--- src/rtl/ser_frame_pkg.sv ---
// Shared definitions for the serial frame receiver.
// Latency: n/a (types and constants only).
// Backpressure: n/a.
package ser_frame_pkg;

  // Receiver FSM encoding
  typedef enum logic [1:0] {
    IDLE   = 2'd0,
    DATA   = 2'd1,
    PARITY = 2'd2,
    STOP   = 2'd3
  } rx_state_t;

  // Line levels that frame each word
  localparam logic START_BIT = 1'b1;
  localparam logic STOP_BIT  = 1'b0;

endpackage

--- src/rtl/ser_frame_rx.sv ---
// Serial frame receiver: start, DATA_W bits LSB first, optional even parity, stop.
// Latency: word is presented the cycle after the stop-bit sample.
// Backpressure: one-word holding register; a frame completing while it is full and not being accepted is dropped (ovr_err).
module ser_frame_rx
  import ser_frame_pkg::*;
#(
  parameter int DATA_W    = 8,
  parameter bit PARITY_EN = 1'b1
) (
  input  logic              clk,
  input  logic              rst,
  input  logic              ser_in,
  input  logic              ser_vld,
  output logic [DATA_W-1:0] data_out,
  output logic              data_vld,
  input  logic              data_rdy,
  output logic              par_err,
  output logic              frm_err,
  output logic              ovr_err
);

  localparam int CNT_W = $clog2(DATA_W);
  localparam logic [CNT_W-1:0] LAST_BIT = CNT_W'(DATA_W - 1);

  rx_state_t         state;
  rx_state_t         state_nxt;
  logic [CNT_W-1:0]  bit_cnt;
  logic [DATA_W-1:0] word;
  logic              par_pend;
  logic              frame_done;
  logic              frame_bad;

  // State register
  always_ff @(posedge clk) begin
    if (rst) state <= IDLE;
    else     state <= state_nxt;
  end

  // Next state and end-of-frame decode; only a valid sample advances the FSM
  always_comb begin
    state_nxt  = state;
    frame_done = 1'b0;
    frame_bad  = 1'b0;
    if (ser_vld) begin
      case (state)
        IDLE: begin
          if (ser_in == START_BIT) state_nxt = DATA;
        end
        DATA: begin
          if (bit_cnt == LAST_BIT) begin
            if (PARITY_EN) state_nxt = PARITY;
            else           state_nxt = STOP;
          end
        end
        PARITY: begin
          state_nxt = STOP;
        end
        STOP: begin
          // A bad stop bit returns to IDLE without being reused as a start bit
          state_nxt = IDLE;
          if (ser_in == STOP_BIT) frame_done = 1'b1;
          else                    frame_bad  = 1'b1;
        end
        default: state_nxt = IDLE;
      endcase
    end
  end

  // Bit counter, word assembly and parity check; counter saturates at the last bit
  always_ff @(posedge clk) begin
    if (rst) begin
      bit_cnt  <= '0;
      word     <= '0;
      par_pend <= 1'b0;
    end else if (ser_vld) begin
      case (state)
        IDLE: begin
          bit_cnt  <= '0;
          par_pend <= 1'b0;
        end
        DATA: begin
          word[bit_cnt] <= ser_in;
          if (bit_cnt != LAST_BIT) bit_cnt <= bit_cnt + CNT_W'(1);
        end
        PARITY: begin
          // Even parity: the received bit must equal the XOR of the data bits
          par_pend <= ser_in ^ (^word);
        end
        default: ;
      endcase
    end
  end

  // Holding register with valid/ready handshake and error pulses
  always_ff @(posedge clk) begin
    if (rst) begin
      data_out <= '0;
      data_vld <= 1'b0;
      par_err  <= 1'b0;
      frm_err  <= 1'b0;
      ovr_err  <= 1'b0;
    end else begin
      frm_err <= frame_bad;
      ovr_err <= 1'b0;
      if (frame_done && (!data_vld || data_rdy)) begin
        // Empty, or the held word leaves this same cycle: load the new one
        data_out <= word;
        par_err  <= par_pend;
        data_vld <= 1'b1;
      end else begin
        if (frame_done)           ovr_err  <= 1'b1;
        if (data_vld && data_rdy) data_vld <= 1'b0;
      end
    end
  end

endmodule

--- config.mk ---
export PLATFORM = ihp-sg13g2
export DESIGN_NAME = ser_frame_rx
export DESIGN_NICKNAME = d
export VERILOG_FILES = /design/src/rtl/ser_frame_pkg.sv /design/src/rtl/ser_frame_rx.sv
export SDC_FILE = /design/constraint.sdc
export NUM_CORES = 1
export LEC_CHECK = 0
export BUFFER_PORTS_ARGS = -buffer_cell sg13g2_buf_4
export CAP_MARGIN = 10
export CORE_MARGIN = 25
export CORE_UTILIZATION = 38
export DETAILED_ROUTE_END_ITERATION = 16
export PLACE_DENSITY = 0.69
export SYNTH_ARGS = -nofsm -noshare
export SYNTH_HDL_FRONTEND = slang
export SYNTH_SLANG_ARGS = --single-unit
--- constraint.sdc ---
create_clock -name clk -period 0.9 [get_ports clk]
set_input_delay 0.09 -clock clk [delete_from_list [all_inputs] [get_ports clk]]
set_output_delay 0.09 -clock clk [all_outputs]
set_load 0.1 [all_outputs]
After elaboration in Yosys (flattened, before gate mapping) --
Cells that the tools add are included.
Word-level totals: flip-flop bits (word level) 26, latch bits 0, ROM bits 0, memories 0, output and inout bits 12, logic and storage cells 55, RAM bits 0
Operators by class: multiplexer cells 16, reductions and logical operators 16, shift-type cells 0, bitwise gates (word level) 3, $mul 0, add/sub/neg operators 1, div/mod/pow operators 0, equality and inequality tests 8, $lt $le $gt $ge 2
Operators by type and width (number):
- $bwmux W8 | 1
- $mux W1 | 8
- $pmux W2 S4 | 1
- $reduce_xor A8 Y1 | 1
- $ne A2 B2 Y1 const B | 3
- $pmux W3 S2 | 1
- $reduce_and A3 Y1 | 2
- $reduce_bool A2 Y1 | 3
- $eq A2 B2 Y1 const B | 2
- $lt A3 B4 Y1 const B | 1
- $mux W2 | 2
- $reduce_and A2 Y1 | 2
- $add A3 B1 Y3 const B | 1
- $demux W1 S3 | 1
- $eq A3 B3 Y1 const B | 1
- $ge A3 B1 Y1 const B | 1
- $logic_and A1 B1 Y1 | 3
- $mux W3 | 1
- $ne A3 B3 Y1 const B | 1
- $reduce_or A3 Y1 | 1
- $eq A2 B1 Y1 const B | 1
- $logic_not A2 Y1 | 1
- $not A1 Y1 | 2
- $pmux W1 S2 | 1
- other kinds (4) | 4

Logic depth before layout (Yosys ltp) --
Gate-level depths: netlist of the first run.
depth after elaboration 5, mapped depth 6, gate-level depth less buffers 5

Worst setup path before layout of the first run --
OpenSTA, ideal clock, no wires.
path kind reg2reg, from register data_vld, to register data_out[7], library setup time 0.126 ns, path slack -0.163 ns, arrival time 0.936 ns, buffers on the path 0, cell stages (with the launch flop) 5, cell sequence dfrbpq_1 > nand2b_1 > nand2b_1 > nand2_1 > a21oi_1
Between the ends: word-level cells in the longest chain between the ends 3
Ends and longest elaborated chain:
- from (decl) | line ser_frame_rx.sv:15 | output logic data_vld,
- from (signal assigned) | line ser_frame_rx.sv:98 | data_vld <= 1'b0;
- from (signal assigned) | line ser_frame_rx.sv:109 | data_vld <= 1'b1;
- from (signal assigned) | line ser_frame_rx.sv:112 | if (data_vld && data_rdy) data_vld <= 1'b0;
- $logic_not A1 Y1 | line ser_frame_rx.sv:105 | if (frame_done && (!data_vld || data_rdy)) begin
- $logic_or A1 B1 Y1 | line ser_frame_rx.sv:105
- $logic_and A1 B1 Y1 | line ser_frame_rx.sv:105
- to (signal assigned) | line ser_frame_rx.sv:107 | data_out <= word;
- to (decl) | line ser_frame_rx.sv:14 | output logic [DATA_W-1:0] data_out,
No other way between the ends. A chain may end at the register's enable or synchronous reset.

Final worst setup path of the first run --
from register state[0], to register data_out[6]
Between the ends: word-level cells in the longest chain between the ends 4
Ends and longest elaborated chain:
- from (decl) | line ser_frame_rx.sv:25 | rx_state_t state;
- from (signal assigned) | line ser_frame_rx.sv:36 | else state <= state_nxt;
- $eq A2 B2 Y1 | line ser_frame_rx.sv:45 | case (state)
- $mux W1 | line ser_frame_rx.sv:45
- $mux W1 | line ser_frame_rx.sv:44 | if (ser_vld) begin
- $logic_and A1 B1 Y1 | line ser_frame_rx.sv:105
No other way between the ends.

==> results of run 1 <==
critical path, cell delays in order (launching register included):
cell and delay, ns:
dfrbpq_2 0.22, nand3_1 0.10, nand2b_2 0.15, nand2b_2 0.13
buf_8 0.10, nand2_1 0.05, a21oi_1 0.05
what timing repair did:
action,in CTS,in global routing
setup buffers,5,7
pin swaps,2,10
gates resized for setup,2,23
setup endpoints to repair,13,20
registers in the layout (all words and copies together), names as in the netlist:
| signal | count |
|---|---|
| bit_cnt | 3 |
| data_out | 8 |
| data_vld | 1 |
| frm_err | 1 |
| ovr_err | 1 |
| par_err | 1 |
| par_pend | 1 |
| state | 2 |
| word | 8 |
logic make-up (layout without fill, tap and decap cells):
group                  count (synthesis)  count (layout)  synth area share [%]
AO/OA/AOI/OAI                         26              26                  10.1
XOR/XNOR                               7               7                  4.36
buffers and inverters                  8              60                  2.80
flip-flops                            26              26                  54.7
multiplexers                           4               4                  3.12
other                                  1              26                 0.312
AND/OR/NAND/NOR                       66              66                  24.6
cell usage in the layout (no fill, tap or decap), types with 2 or more instances in the layout:
cell type  Yosys  final
a21oi_1       22     19
nand2_1       27     19
buf_1          2     27
nand3b_1       2      2
xnor2_1        6      6
dfrbpq_2       0      7
nand2_2        0      8
nor2_1         5      5
nor2b_1        4      4
nand2b_2       1      3
buf_4          0     22
nand3_1        4      4
and2_1         4      4
nor3_2         1      4
dfrbpq_1      26     19
tiehi          1     26
inv_1          5      7
buf_2          0      2
o21ai_1        4      4
buf_8          1      2
nor3_1         6      3
nand2b_1       8      6
mux2_1         4      4
a21oi_2        0      3
Yosys cell counts, drive strengths merged:
cell type | instances | area, um^2
a21oi | 22 | 200
and2 | 4 | 36.3
buf | 3 | 38.1
dfrbpq | 26 | 1270
inv | 5 | 27.2
mux2 | 4 | 72.6
nand2 | 27 | 196
nand2b | 9 | 87.1
nand3 | 4 | 36.3
nand3b | 2 | 25.4
nor2 | 5 | 36.3
nor2b | 5 | 49.0
nor3 | 7 | 70.8
nor4 | 1 | 10.9
o21ai | 4 | 36.3
or2 | 1 | 10.9
or3 | 1 | 14.5
tiehi | 1 | 7.26
xnor2 | 6 | 87.1
xor2 | 1 | 14.5
power groups by stage:
stage	Sequential, mW	Clock, mW	Combinational (mW)
6_report	1.57	0.473	0.0888
5_1_grt	1.57	0.549	0.0991
4_1_cts	1.57	0.489	0.0799
3_5_place_dp	1.59	0	0.0770
3_3_place_gp	1.59	0	0.0762
2_1_floorplan	1.59	0	0.0510
metrics by stage:
| stage | hold WS [ns] | instances | setup TNS (ns) | setup WS (ns) |
|---|---|---|---|---|
| finish | 0.0543 | 215 | -0.165 | -0.0239 |
| global placement | 0.256 | 195 | -0.160 | -0.0171 |
| CTS | 0.0461 | 208 | -0.125 | -0.0222 |
| global route | 0.0402 | 215 | -0.975 | -0.0872 |
| detailed placement | 0.257 | 195 | -0.202 | -0.0288 |
| floorplan | 0.194 | 163 | -0.168 | -0.0851 |
area by class of cell:
cell class | instances | area [um^2] | area share [%]
clock buffers | 6 | 79.8 | 2.52
repair buffers | 47 | 501 | 15.8
flip-flops and latches | 26 | 1290 | 40.6
inverters | 5 | 27.2 | 0.860
multi-input cells | 103 | 1070 | 33.9
clock inverters | 2 | 10.9 | 0.344
tie cells | 26 | 189 | 5.96
metal layers:
layer,vias up,global-route usage [%]
Metal5,-,0
Metal4,0,0
Metal3,15,5.76
Metal2,461,8.42
Metal1,603,-
path summary, 6_finish.rpt:
path                     from          end  slack, ns  cells past startpoint
setup / recovery     state[0]  data_out[6]      -0.02                      6
hold reg to reg   data_out[2]  data_out[2]       0.30                      2
setup reg to reg     state[0]  data_out[6]      -0.02                      6
hold / removal            rst      word[5]       0.05                      2
==> impl_summary.log, run 1 <==
INFO  metric post_cts_hold_buffer_count = 0
INFO  metric dr_wl_metal4 = around 67 um
INFO  metric synth.yosys.warnings = 1
INFO  metric setup_viol_count_final = 12
INFO  metric final_critical_path_setup_slack = -0.0239 ns
INFO  metric grt_start_max_net_pins = 9
INFO  metric cts.clk_slew.worst_paths = ~0.05 ns
INFO  metric cts.path.max_buffers = 2
INFO  metric grt_setup_unrepaired = yes
INFO  metric hold_violations = 0
INFO  metric switching_share = between 10 and 15%
INFO  metric io_buffers = 16
INFO  metric final_core_util = 53.9%
INFO  metric postRouteAntennaNets = 0
INFO  metric global_route.usage.total = about 3.5%
INFO  metric power.density_cell_area = 674 mW/mm^2
INFO  metric worst_ir_drop_vdd = about 0.0055 V
INFO  metric timing.final.crit_share = 103%
INFO  metric setup.worst_path.start_class = register
INFO  metric n_tap_cell = 0
INFO  metric status = finished with violations
INFO  metric die_w = roughly 130 um
INFO  metric syn_area_per_cell = 16.9 um^2
INFO  metric wl_metal2 = roughly 2200 um
INFO  metric max_freq = 1080 MHz
INFO  metric routed_len_inst = between 15 and 20 um
INFO  metric final_layout_size_suffix_gt1_share = 25.6%
INFO  metric fanout_violations = 0
INFO  metric dieHeight = roughly 130 um
INFO  metric die_outline_area = about 0.016 mm^2
INFO  metric timing_max_transition_violations_final = 0
INFO  metric max_slew.worst_pin.slew = between 0.15 and 0.2 ns
INFO  metric cts.sink_count = 26
INFO  metric power.internal = roughly 1.8 mW
INFO  metric clockPowerShare = between 20% and 30%
INFO  metric routed-wl-metal3 = 1800 um
INFO  metric core_outline_area = roughly 0.006 mm^2
INFO  metric min-delay-path-class = input pin to register
INFO  metric wirelength = a little over 4000 um
INFO  metric share_comb_of_total_power = about 4.2%
INFO  metric cts-buffers-inserted = 5
INFO  metric net_switching_component_of_the_power = 0.307 mW
INFO  metric detailed_place.area = around 0.0029 mm^2
INFO  metric initial_utilization = between 30% and 40%
INFO  metric number_of_nets_in_the_layout = approximately 220
INFO  metric tritoncts = done
INFO  metric register_area_share_after_synthesis = 54.7%
INFO  metric finalCriticalPeriod = 0.924 ns
INFO  metric maxSlewHeadroom = 93.1%
INFO  metric failed_checks = setup timing
INFO  metric timing.max_cap.violations = 0
INFO  metric fin_worst_skew = 0.00289 ns
INFO  metric grt_first_pass_wirelength = 6310 um
INFO  metric post-route-drc-count = 0
INFO  metric post-dp-hpwl = between 3000 and 4000 um
INFO  metric worst-endpoint-required = about 0.97 ns
INFO  metric drt_iter0_drcs = 58
INFO  metric number_of_library_cell_types_mapped_by_synthesis = 24
INFO  metric post_synth_inst_count = 138
INFO  metric htree_levels = 2
INFO  metric stdcell_area = around 0.0032 mm^2
INFO  metric first_global_vias = roughly 1,100
INFO  metric criticalPathCategory = register to register
INFO  metric p_total = 2.13 mW
INFO  metric power.sequential.fraction = around three quarters
INFO  metric firstDrtPassIters = 4
INFO  metric fillerInstances = ~330
INFO  metric insertion_delay = around 0.20 ns
INFO  metric netlist_area = 0.00233 mm^2
INFO  metric dr_total_vias = between 1,000 and 1,500
INFO  metric global_route_overflow = 0
INFO  metric floorplan.io_pins = 17
INFO  metric worstPathMaxFanout = 8
INFO  metric std_cell_rows = 20
INFO  metric highest-signal-layer = Metal4
INFO  metric p_leak = approximately 190 nW
INFO  metric synth-seq-cells = 26
INFO  metric endpoint_arrival_time_on_the_critical_path = 1.00 ns
INFO  metric antenna_found_initial = 0
INFO  metric root_buffer = buf_4
INFO  metric antenna-diode-count = 0
INFO  metric routed_via_density = roughly 5.0
INFO  metric layout-area-overhead-vs-synth = 35.9%
INFO  metric cp-end-kind = register
INFO  metric gp_congestion = around 0.53
Power figures use the tool's default switching activity.
==> run 2: changes to the inputs <==
CORE_ASPECT_RATIO = 0.8   (was unset)
RECOVER_POWER = 25   (was unset)
==> impl_summary.log, run 2 (synthesized netlist as in run 1, its figures left out) <==
INFO  metric status = finished with violations
INFO  metric postRouteAntennaNets = 0 (unchanged)
INFO  metric worstPathMaxFanout = 5 (-3)
INFO  metric pre_cts_setup_slack = -0.0259 ns (+0.00289 ns)
INFO  metric gp_congestion = 0.474 (-9.9%)
INFO  metric post-route-drc-count = 0 (unchanged)
INFO  metric p_leak = 188 nW (+0.47%)
INFO  metric initial_utilization = 39.4% (-0.22 points)
INFO  metric global_route.usage.total = 3.54% (+0.062 points)
INFO  metric dieHeight = 120 um (-6.4%)
INFO  metric finalCriticalPeriod = 0.933 ns (+0.00881 ns)
INFO  metric cts.clk_slew.worst_paths = 0.05 ns (about the same)
INFO  metric worst_ir_drop_vdd = 0.00466 V (-15%)
INFO  metric grt_setup_unrepaired = yes
INFO  metric failed_checks = setup timing
INFO  metric post-dp-hpwl = 3310 um (+9.9%)
INFO  metric n_tap_cell = 0 (unchanged)
INFO  metric firstDrtPassIters = 4 (unchanged)
INFO  metric cts.sink_count = 26 (unchanged)
INFO  metric routed_len_inst = 19.5 um (+2.3%)
INFO  metric floorplan.io_pins = 17 (unchanged)
INFO  metric switching_share = 14.6% (+0.18 points)
INFO  metric number_of_nets_in_the_layout = 219 (unchanged)
INFO  metric power.density_cell_area = 678 mW/mm^2 (+0.65%)
INFO  metric root_buffer = buf_4
INFO  metric insertion_delay = 0.19 ns (about the same)
INFO  metric final_layout_size_suffix_gt1_share = 25.1% (-0.47 points)
INFO  metric antenna-diode-count = 0 (unchanged)
INFO  metric final_critical_path_setup_slack = -0.0327 ns (-0.00881 ns)
INFO  metric holdWs = 0.0388 ns (-0.0155 ns)
INFO  metric maxSlewHeadroom = 91.4% (-1.7 points)
INFO  metric timing_max_transition_violations_final = 0 (unchanged)
INFO  metric setup_viol_count_final = 13 (+1)
INFO  metric io_buffers = 16 (unchanged)
INFO  metric drt_iter0_drcs = 85 (+47%)
INFO  metric setup.worst_path.start_class = register
INFO  metric cts.path.max_buffers = 2 (unchanged)
INFO  metric antenna_found_initial = 0 (unchanged)
INFO  metric die_w = 138 um (+7.2%)
INFO  metric largest_registers = data_out x8, word x8, bit_cnt x3
INFO  metric fin_worst_skew = 0.00538 ns (+0.00249 ns)
INFO  metric max_slew.worst_pin.slew = 0.217 ns (+0.0427 ns)
INFO  metric cp-end-kind = register
INFO  metric die_outline_area = 0.0165 mm^2 (+0.30%)
INFO  metric core_outline_area = 0.00591 mm^2 (+0.56%)
INFO  metric layout-area-overhead-vs-synth = 35.7%
INFO  metric min-delay-path-class = input pin to register
INFO  metric wirelength = 4190 um (+2.3%)
INFO  metric stdcell_area = 0.00316 mm^2 (-0.17%)
INFO  metric dr_total_vias = 1,101 (+2.0%)
INFO  metric grt_first_pass_wirelength = 6700 um (+6.2%)
INFO  metric most-common-layout-cells = tiehi, buf_1, dfrbpq_1, nand2_1, a21oi_1
INFO  metric power.internal = 1.83 mW (+0.27%)
INFO  metric cts-buffers-inserted = 5 (unchanged)
INFO  metric worst-endpoint-required = 0.98 ns (about the same)
INFO  metric first_global_vias = 1,169 (+5.3%)
INFO  metric htree_levels = 2 (unchanged)
INFO  metric tritoncts = done
INFO  metric timing.final.crit_share = 104% (+0.98 points)
INFO  metric fanout_violations = 0 (unchanged)
INFO  metric power.sequential.fraction = 73.2% (-0.5 points)
INFO  metric std_cell_rows = 18 (-10%)
INFO  metric share_comb_of_total_power = 4.6% (+0.4 points)
INFO  metric criticalPathCategory = register to register
INFO  metric timing.max_cap.violations = 0 (unchanged)
INFO  metric net_switching_component_of_the_power = 0.313 mW (+1.7%)
INFO  metric global_route_overflow = 0 (unchanged)
INFO  metric endpoint_arrival_time_on_the_critical_path = 1.01 ns (about the same)
INFO  metric routed_via_density = 5.12 (+2.0%)
INFO  metric max_freq = 1070 MHz (-0.94%)
INFO  metric hold_violations = 0 (unchanged)
INFO  metric fillerInstances = 339 (+3.0%)
INFO  metric clockPowerShare = 22.2% (about the same)
INFO  metric grt_start_max_net_pins = 9 (unchanged)
INFO  metric detailed_place.area = 0.00292 mm^2 (+1.5%)
-- run 2: cell count changes in the layout (fill, tap and decap cells not counted) --
cell      previous run  this run
dfrbpq_2             7         4
buf_1               27        26
nand2b_2             3         4
nor2_2               0         1
buf_4               22        18
dfrbpq_1            19        22
buf_8                2         3
nor2_1               5         4
nand2_2              8         7
nand2b_1             6         5
nand2_1             19        20
buf_2                2         6
-- run 2: layout make-up --
cell class / instances / area, um^2 / share of cell area, %
Tie cell: 26 / 189 / 5.97
Multi-Input combinational cell: 103 / 1080 / 34.1
Clock buffer: 6 / 79.8 / 2.53
Inverter: 5 / 27.2 / 0.861
Clock inverter: 2 / 10.9 / 0.344
Timing Repair Buffer: 47 / 495 / 15.7
Sequential cell: 26 / 1280 / 40.5
-- run 2: what timing repair did --
action | in CTS | in global routing
hold buffers | 0 | 0
setup buffers | 1 | 5
pin swaps | 1 | 12
gates resized for setup | 0 | 25
endpoints found under the setup margin | 13 | 20
-- run 2: routing by layer --
layer	GRT usage (%)	up-vias	wire [um]
Metal1	-	608	-
Metal5	0	-	0
Metal3	6.29	15	1900
Metal2	8.06	478	2240
Metal4	0	0	51
-- run 2: critical path: stages, from the launching register on --
cell,delay (ns)
dfrbpq_2,0.20
nand3b_1,0.11
or2_2,0.16
nand2b_2,0.12
mux2_1,0.14
and2_1,0.09
-- run 2: worst paths after layout --
| check | start | endpoint | slack [ns] | cells after the start |
|---|---|---|---|---|
| worst min-delay path | rst | word[7] | 0.04 | 2 |
| worst max register to register | state[1] | word[3] | -0.03 | 5 |
| worst min register to register | data_out[4] | data_out[4] | 0.30 | 2 |
| worst max-delay path | state[1] | word[3] | -0.03 | 5 |
-- run 2: stage by stage --
| step | util (%) | setup TNS [ns] | power (mW) | instances |
|---|---|---|---|---|
| 3_3_place_gp | 49.3 | -0.159 | 1.67 | 201 |
| 5_1_grt | 53.5 | -1.05 | 2.22 | 215 |
| 3_5_place_dp | 49.3 | -0.129 | 1.67 | 201 |
| 4_1_cts | 51.0 | -0.277 | 2.14 | 210 |
| 6_report | 53.5 | -0.154 | 2.14 | 215 |
| 2_1_floorplan | - | -0.168 | 1.64 | 163 |
-- run 2: power groups by stage --
stage | Combinational, mW | Sequential (mW) | Clock, mW
6_report | 0.0981 | 1.57 | 0.476
5_1_grt | 0.110 | 1.57 | 0.544
4_1_cts | 0.0820 | 1.57 | 0.492
3_5_place_dp | 0.0803 | 1.59 | 0
3_3_place_gp | 0.0794 | 1.59 | 0
2_1_floorplan | 0.0510 | 1.59 | 0
==> run 3: changes to the inputs <==
PLACE_DENSITY = 0.59   (was 0.69)
==> impl_summary.log, run 3 (synthesized netlist as in run 1, its figures left out) <==
INFO  metric status = finished with violations
INFO  metric failed_checks = setup timing
INFO  metric setup_viol_count_final = 5 (-8)
INFO  metric share_comb_of_total_power = 4.1% (-0.5 points)
INFO  metric timing.max_cap.violations = 0 (unchanged)
INFO  metric htree_levels = 2 (unchanged)
INFO  metric dr_total_vias = 1,062 (-3.5%)
INFO  metric postRouteAntennaNets = 0 (unchanged)
INFO  metric cp-end-kind = register
INFO  metric final_layout_size_suffix_gt1_share = 32.4% (+7.3 points)
INFO  metric first_global_vias = 1,090 (-6.8%)
INFO  metric worstPathMaxFanout = 5 (unchanged)
INFO  metric mostFrequentLayoutCell = tiehi
INFO  metric number_of_nets_in_the_layout = 214 (-2.3%)
INFO  metric multi_input_comb_area = 0.00113 mm^2 (+4.7%)
INFO  metric gp_congestion = 0.459 (-3.2%)
INFO  metric dieHeight = 120 um (unchanged)
INFO  metric setup.worst_path.start_class = register
INFO  metric global_route_overflow = 0 (unchanged)
INFO  metric post-route-drc-count = 0 (unchanged)
INFO  metric worst_ir_drop_vdd = 0.00691 V (+48%)
INFO  metric most-common-layout-cells = tiehi, buf_1, dfrbpq_1, buf_4, nand2_2
INFO  metric insertion_delay = 0.20 ns (about the same)
INFO  metric net_switching_component_of_the_power = 0.318 mW (+1.6%)
INFO  metric routed_via_density = 5.06 (-1.2%)
INFO  metric p_leak = 184 nW (-1.8%)
INFO  metric endpoint_arrival_time_on_the_critical_path = 1.01 ns (about the same)
INFO  metric fanout_violations = 0 (unchanged)
INFO  metric clockPowerShare = 22.5% (+0.3 points)
INFO  metric hold_violations = 0 (unchanged)
INFO  metric power.internal = 1.82 mW (-0.36%)
INFO  metric grt_first_pass_wirelength = 6230 um (-7.1%)
INFO  metric antenna-diode-count = 0 (unchanged)
INFO  metric final_core_util = 53.5% (+0.061 points)
INFO  metric die_w = 138 um (unchanged)
INFO  metric routed_len_inst = 18.9 um (-3.0%)
INFO  metric core_outline_area = 0.00591 mm^2 (unchanged)
INFO  metric min-delay-path-class = input pin to register
INFO  metric finalCriticalPeriod = 0.925 ns (-0.00759 ns)
INFO  metric final_critical_path_setup_slack = -0.0251 ns (+0.00759 ns)
INFO  metric grt_setup_unrepaired = yes
INFO  metric drt_iter0_drcs = 58 (-32%)
INFO  metric io_buffers = 16 (unchanged)
INFO  metric layout-area-overhead-vs-synth = 35.8%
INFO  metric grtUsagemetal2 = 8.40% (+0.34 points)
INFO  metric largest_registers = data_out x8, word x8, bit_cnt x3
INFO  metric global_route.usage.total = 3.40% (-0.14 points)
INFO  metric post-dp-hpwl = 3020 um (-8.6%)
INFO  metric switching_share = 14.8% (+0.25 points)
INFO  metric area.sequential = 0.00129 mm^2 (+0.42%)
INFO  metric n_tap_cell = 0 (unchanged)
INFO  metric std_cell_rows = 18 (unchanged)
INFO  metric post_cts_hold_buffer_count = 0 (unchanged)
INFO  metric grt_start_max_net_pins = 9 (unchanged)
INFO  metric grt.metal3_usage = 5.56% (-0.73 points)
INFO  metric max_slew.worst_pin.slew = 0.246 ns (+0.0290 ns)
INFO  metric fillerInstances = 350 (+3.2%)
INFO  metric criticalPathCategory = register to register
INFO  metric cts-buffers-inserted = 5 (unchanged)
INFO  metric initial_utilization = 39.4% (unchanged)
INFO  metric floorplan.io_pins = 17 (unchanged)
INFO  metric firstDrtPassIters = 4 (unchanged)
INFO  metric gr_peak_layer = Metal2
INFO  metric power.sequential.fraction = 73.4% (+0.2 points)
INFO  metric global_route.usage.metal4 = 0% (unchanged)
INFO  metric maxSlewHeadroom = 90.2% (-1.2 points)
INFO  metric timing.final.crit_share = 103% (-0.84 points)
INFO  metric worst-endpoint-required = 0.99 ns (about the same)
INFO  metric timing_max_transition_violations_final = 0 (unchanged)
INFO  metric tritoncts = done
INFO  metric layoutNonFillerInstCount = 210 (-2.3%)
INFO  metric power.density_cell_area = 677 mW/mm^2 (-0.18%)
INFO  metric cts.clk_slew.worst_paths = 0.05 ns (about the same)
INFO  metric cts.path.max_buffers = 2 (unchanged)
INFO  metric place.detailed.instances = 197 (-2.0%)
INFO  metric fin_worst_skew = 0.00403 ns (-0.00134 ns)
INFO  metric cts.sink_count = 26 (unchanged)
INFO  metric max_freq = 1080 MHz (+0.82%)
INFO  metric die_outline_area = 0.0165 mm^2 (unchanged)
INFO  metric antenna_found_initial = 0 (unchanged)
INFO  metric wirelength = 3960 um (-5.3%)
INFO  metric root_buffer = buf_4
[run 3: timing repair]
action                                  CTS  global route
setup buffers                             3             2
pin swaps                                 3            19
gates resized for setup                   1            36
endpoints found under the setup margin   12            21
[run 3: per-layer routing]
metal / share of wire, % / wire length [um] / vias to the layer above
Metal5: 0 / 0 / -
Metal4: 0.86 / 34 / 0
Metal3: 45 / 1780 / 7
Metal2: 54 / 2150 / 460
Metal1: - / - / 595
[run 3: critical path, cell delays in order (launching register included)]
cell,delay [ns]
dfrbpq_2,0.20
nand3b_1,0.11
or2_2,0.16
nand2b_2,0.12
mux2_1,0.14
and2_1,0.08
[run 3: power by group through the flow]
stage	combinational, mW	sequential (mW)	clock [mW]
2_1_floorplan	0.0510	1.59	0
3_3_place_gp	0.0790	1.59	0
3_5_place_dp	0.0795	1.59	0
4_1_cts	0.0800	1.57	0.500
5_1_grt	0.0995	1.57	0.550
6_report	0.0880	1.57	0.483
[run 3: cell type report]
class	instances	area share (%)
flip-flops and latches	26	40.7
inverters	5	0.860
tie cells	26	5.96
clock inverters	2	0.344
clock buffers	6	2.52
repair buffers	42	14.0
multi-input cells	103	35.7
[run 3: final timing paths]
check / start / endpoint / slack, ns / cells past startpoint
setup / recovery: state[1] / word[3] / -0.03 / 5
hold / removal: rst / bit_cnt[2] / 0.04 / 2
setup reg to reg: state[1] / word[3] / -0.03 / 5
hold reg to reg: data_out[6] / data_out[6] / 0.30 / 2
[run 3: per-stage QoR]
| step | setup slack (ns) | hold WS (ns) | power, mW | TNS (ns) | instance area [um^2] |
|---|---|---|---|---|---|
| after floorplan | -0.0851 | 0.194 | 1.64 | -0.168 | 2520 |
| after global placement | -0.0214 | 0.246 | 1.67 | -0.158 | 2890 |
| after detailed placement | -0.0222 | 0.244 | 1.67 | -0.183 | 2890 |
| after CTS | -0.0293 | 0.0282 | 2.15 | -0.150 | 3010 |
| after global routing | -0.0934 | 0.0285 | 2.22 | -0.962 | 3160 |
| final | -0.0251 | 0.0405 | 2.14 | -0.0788 | 3160 |
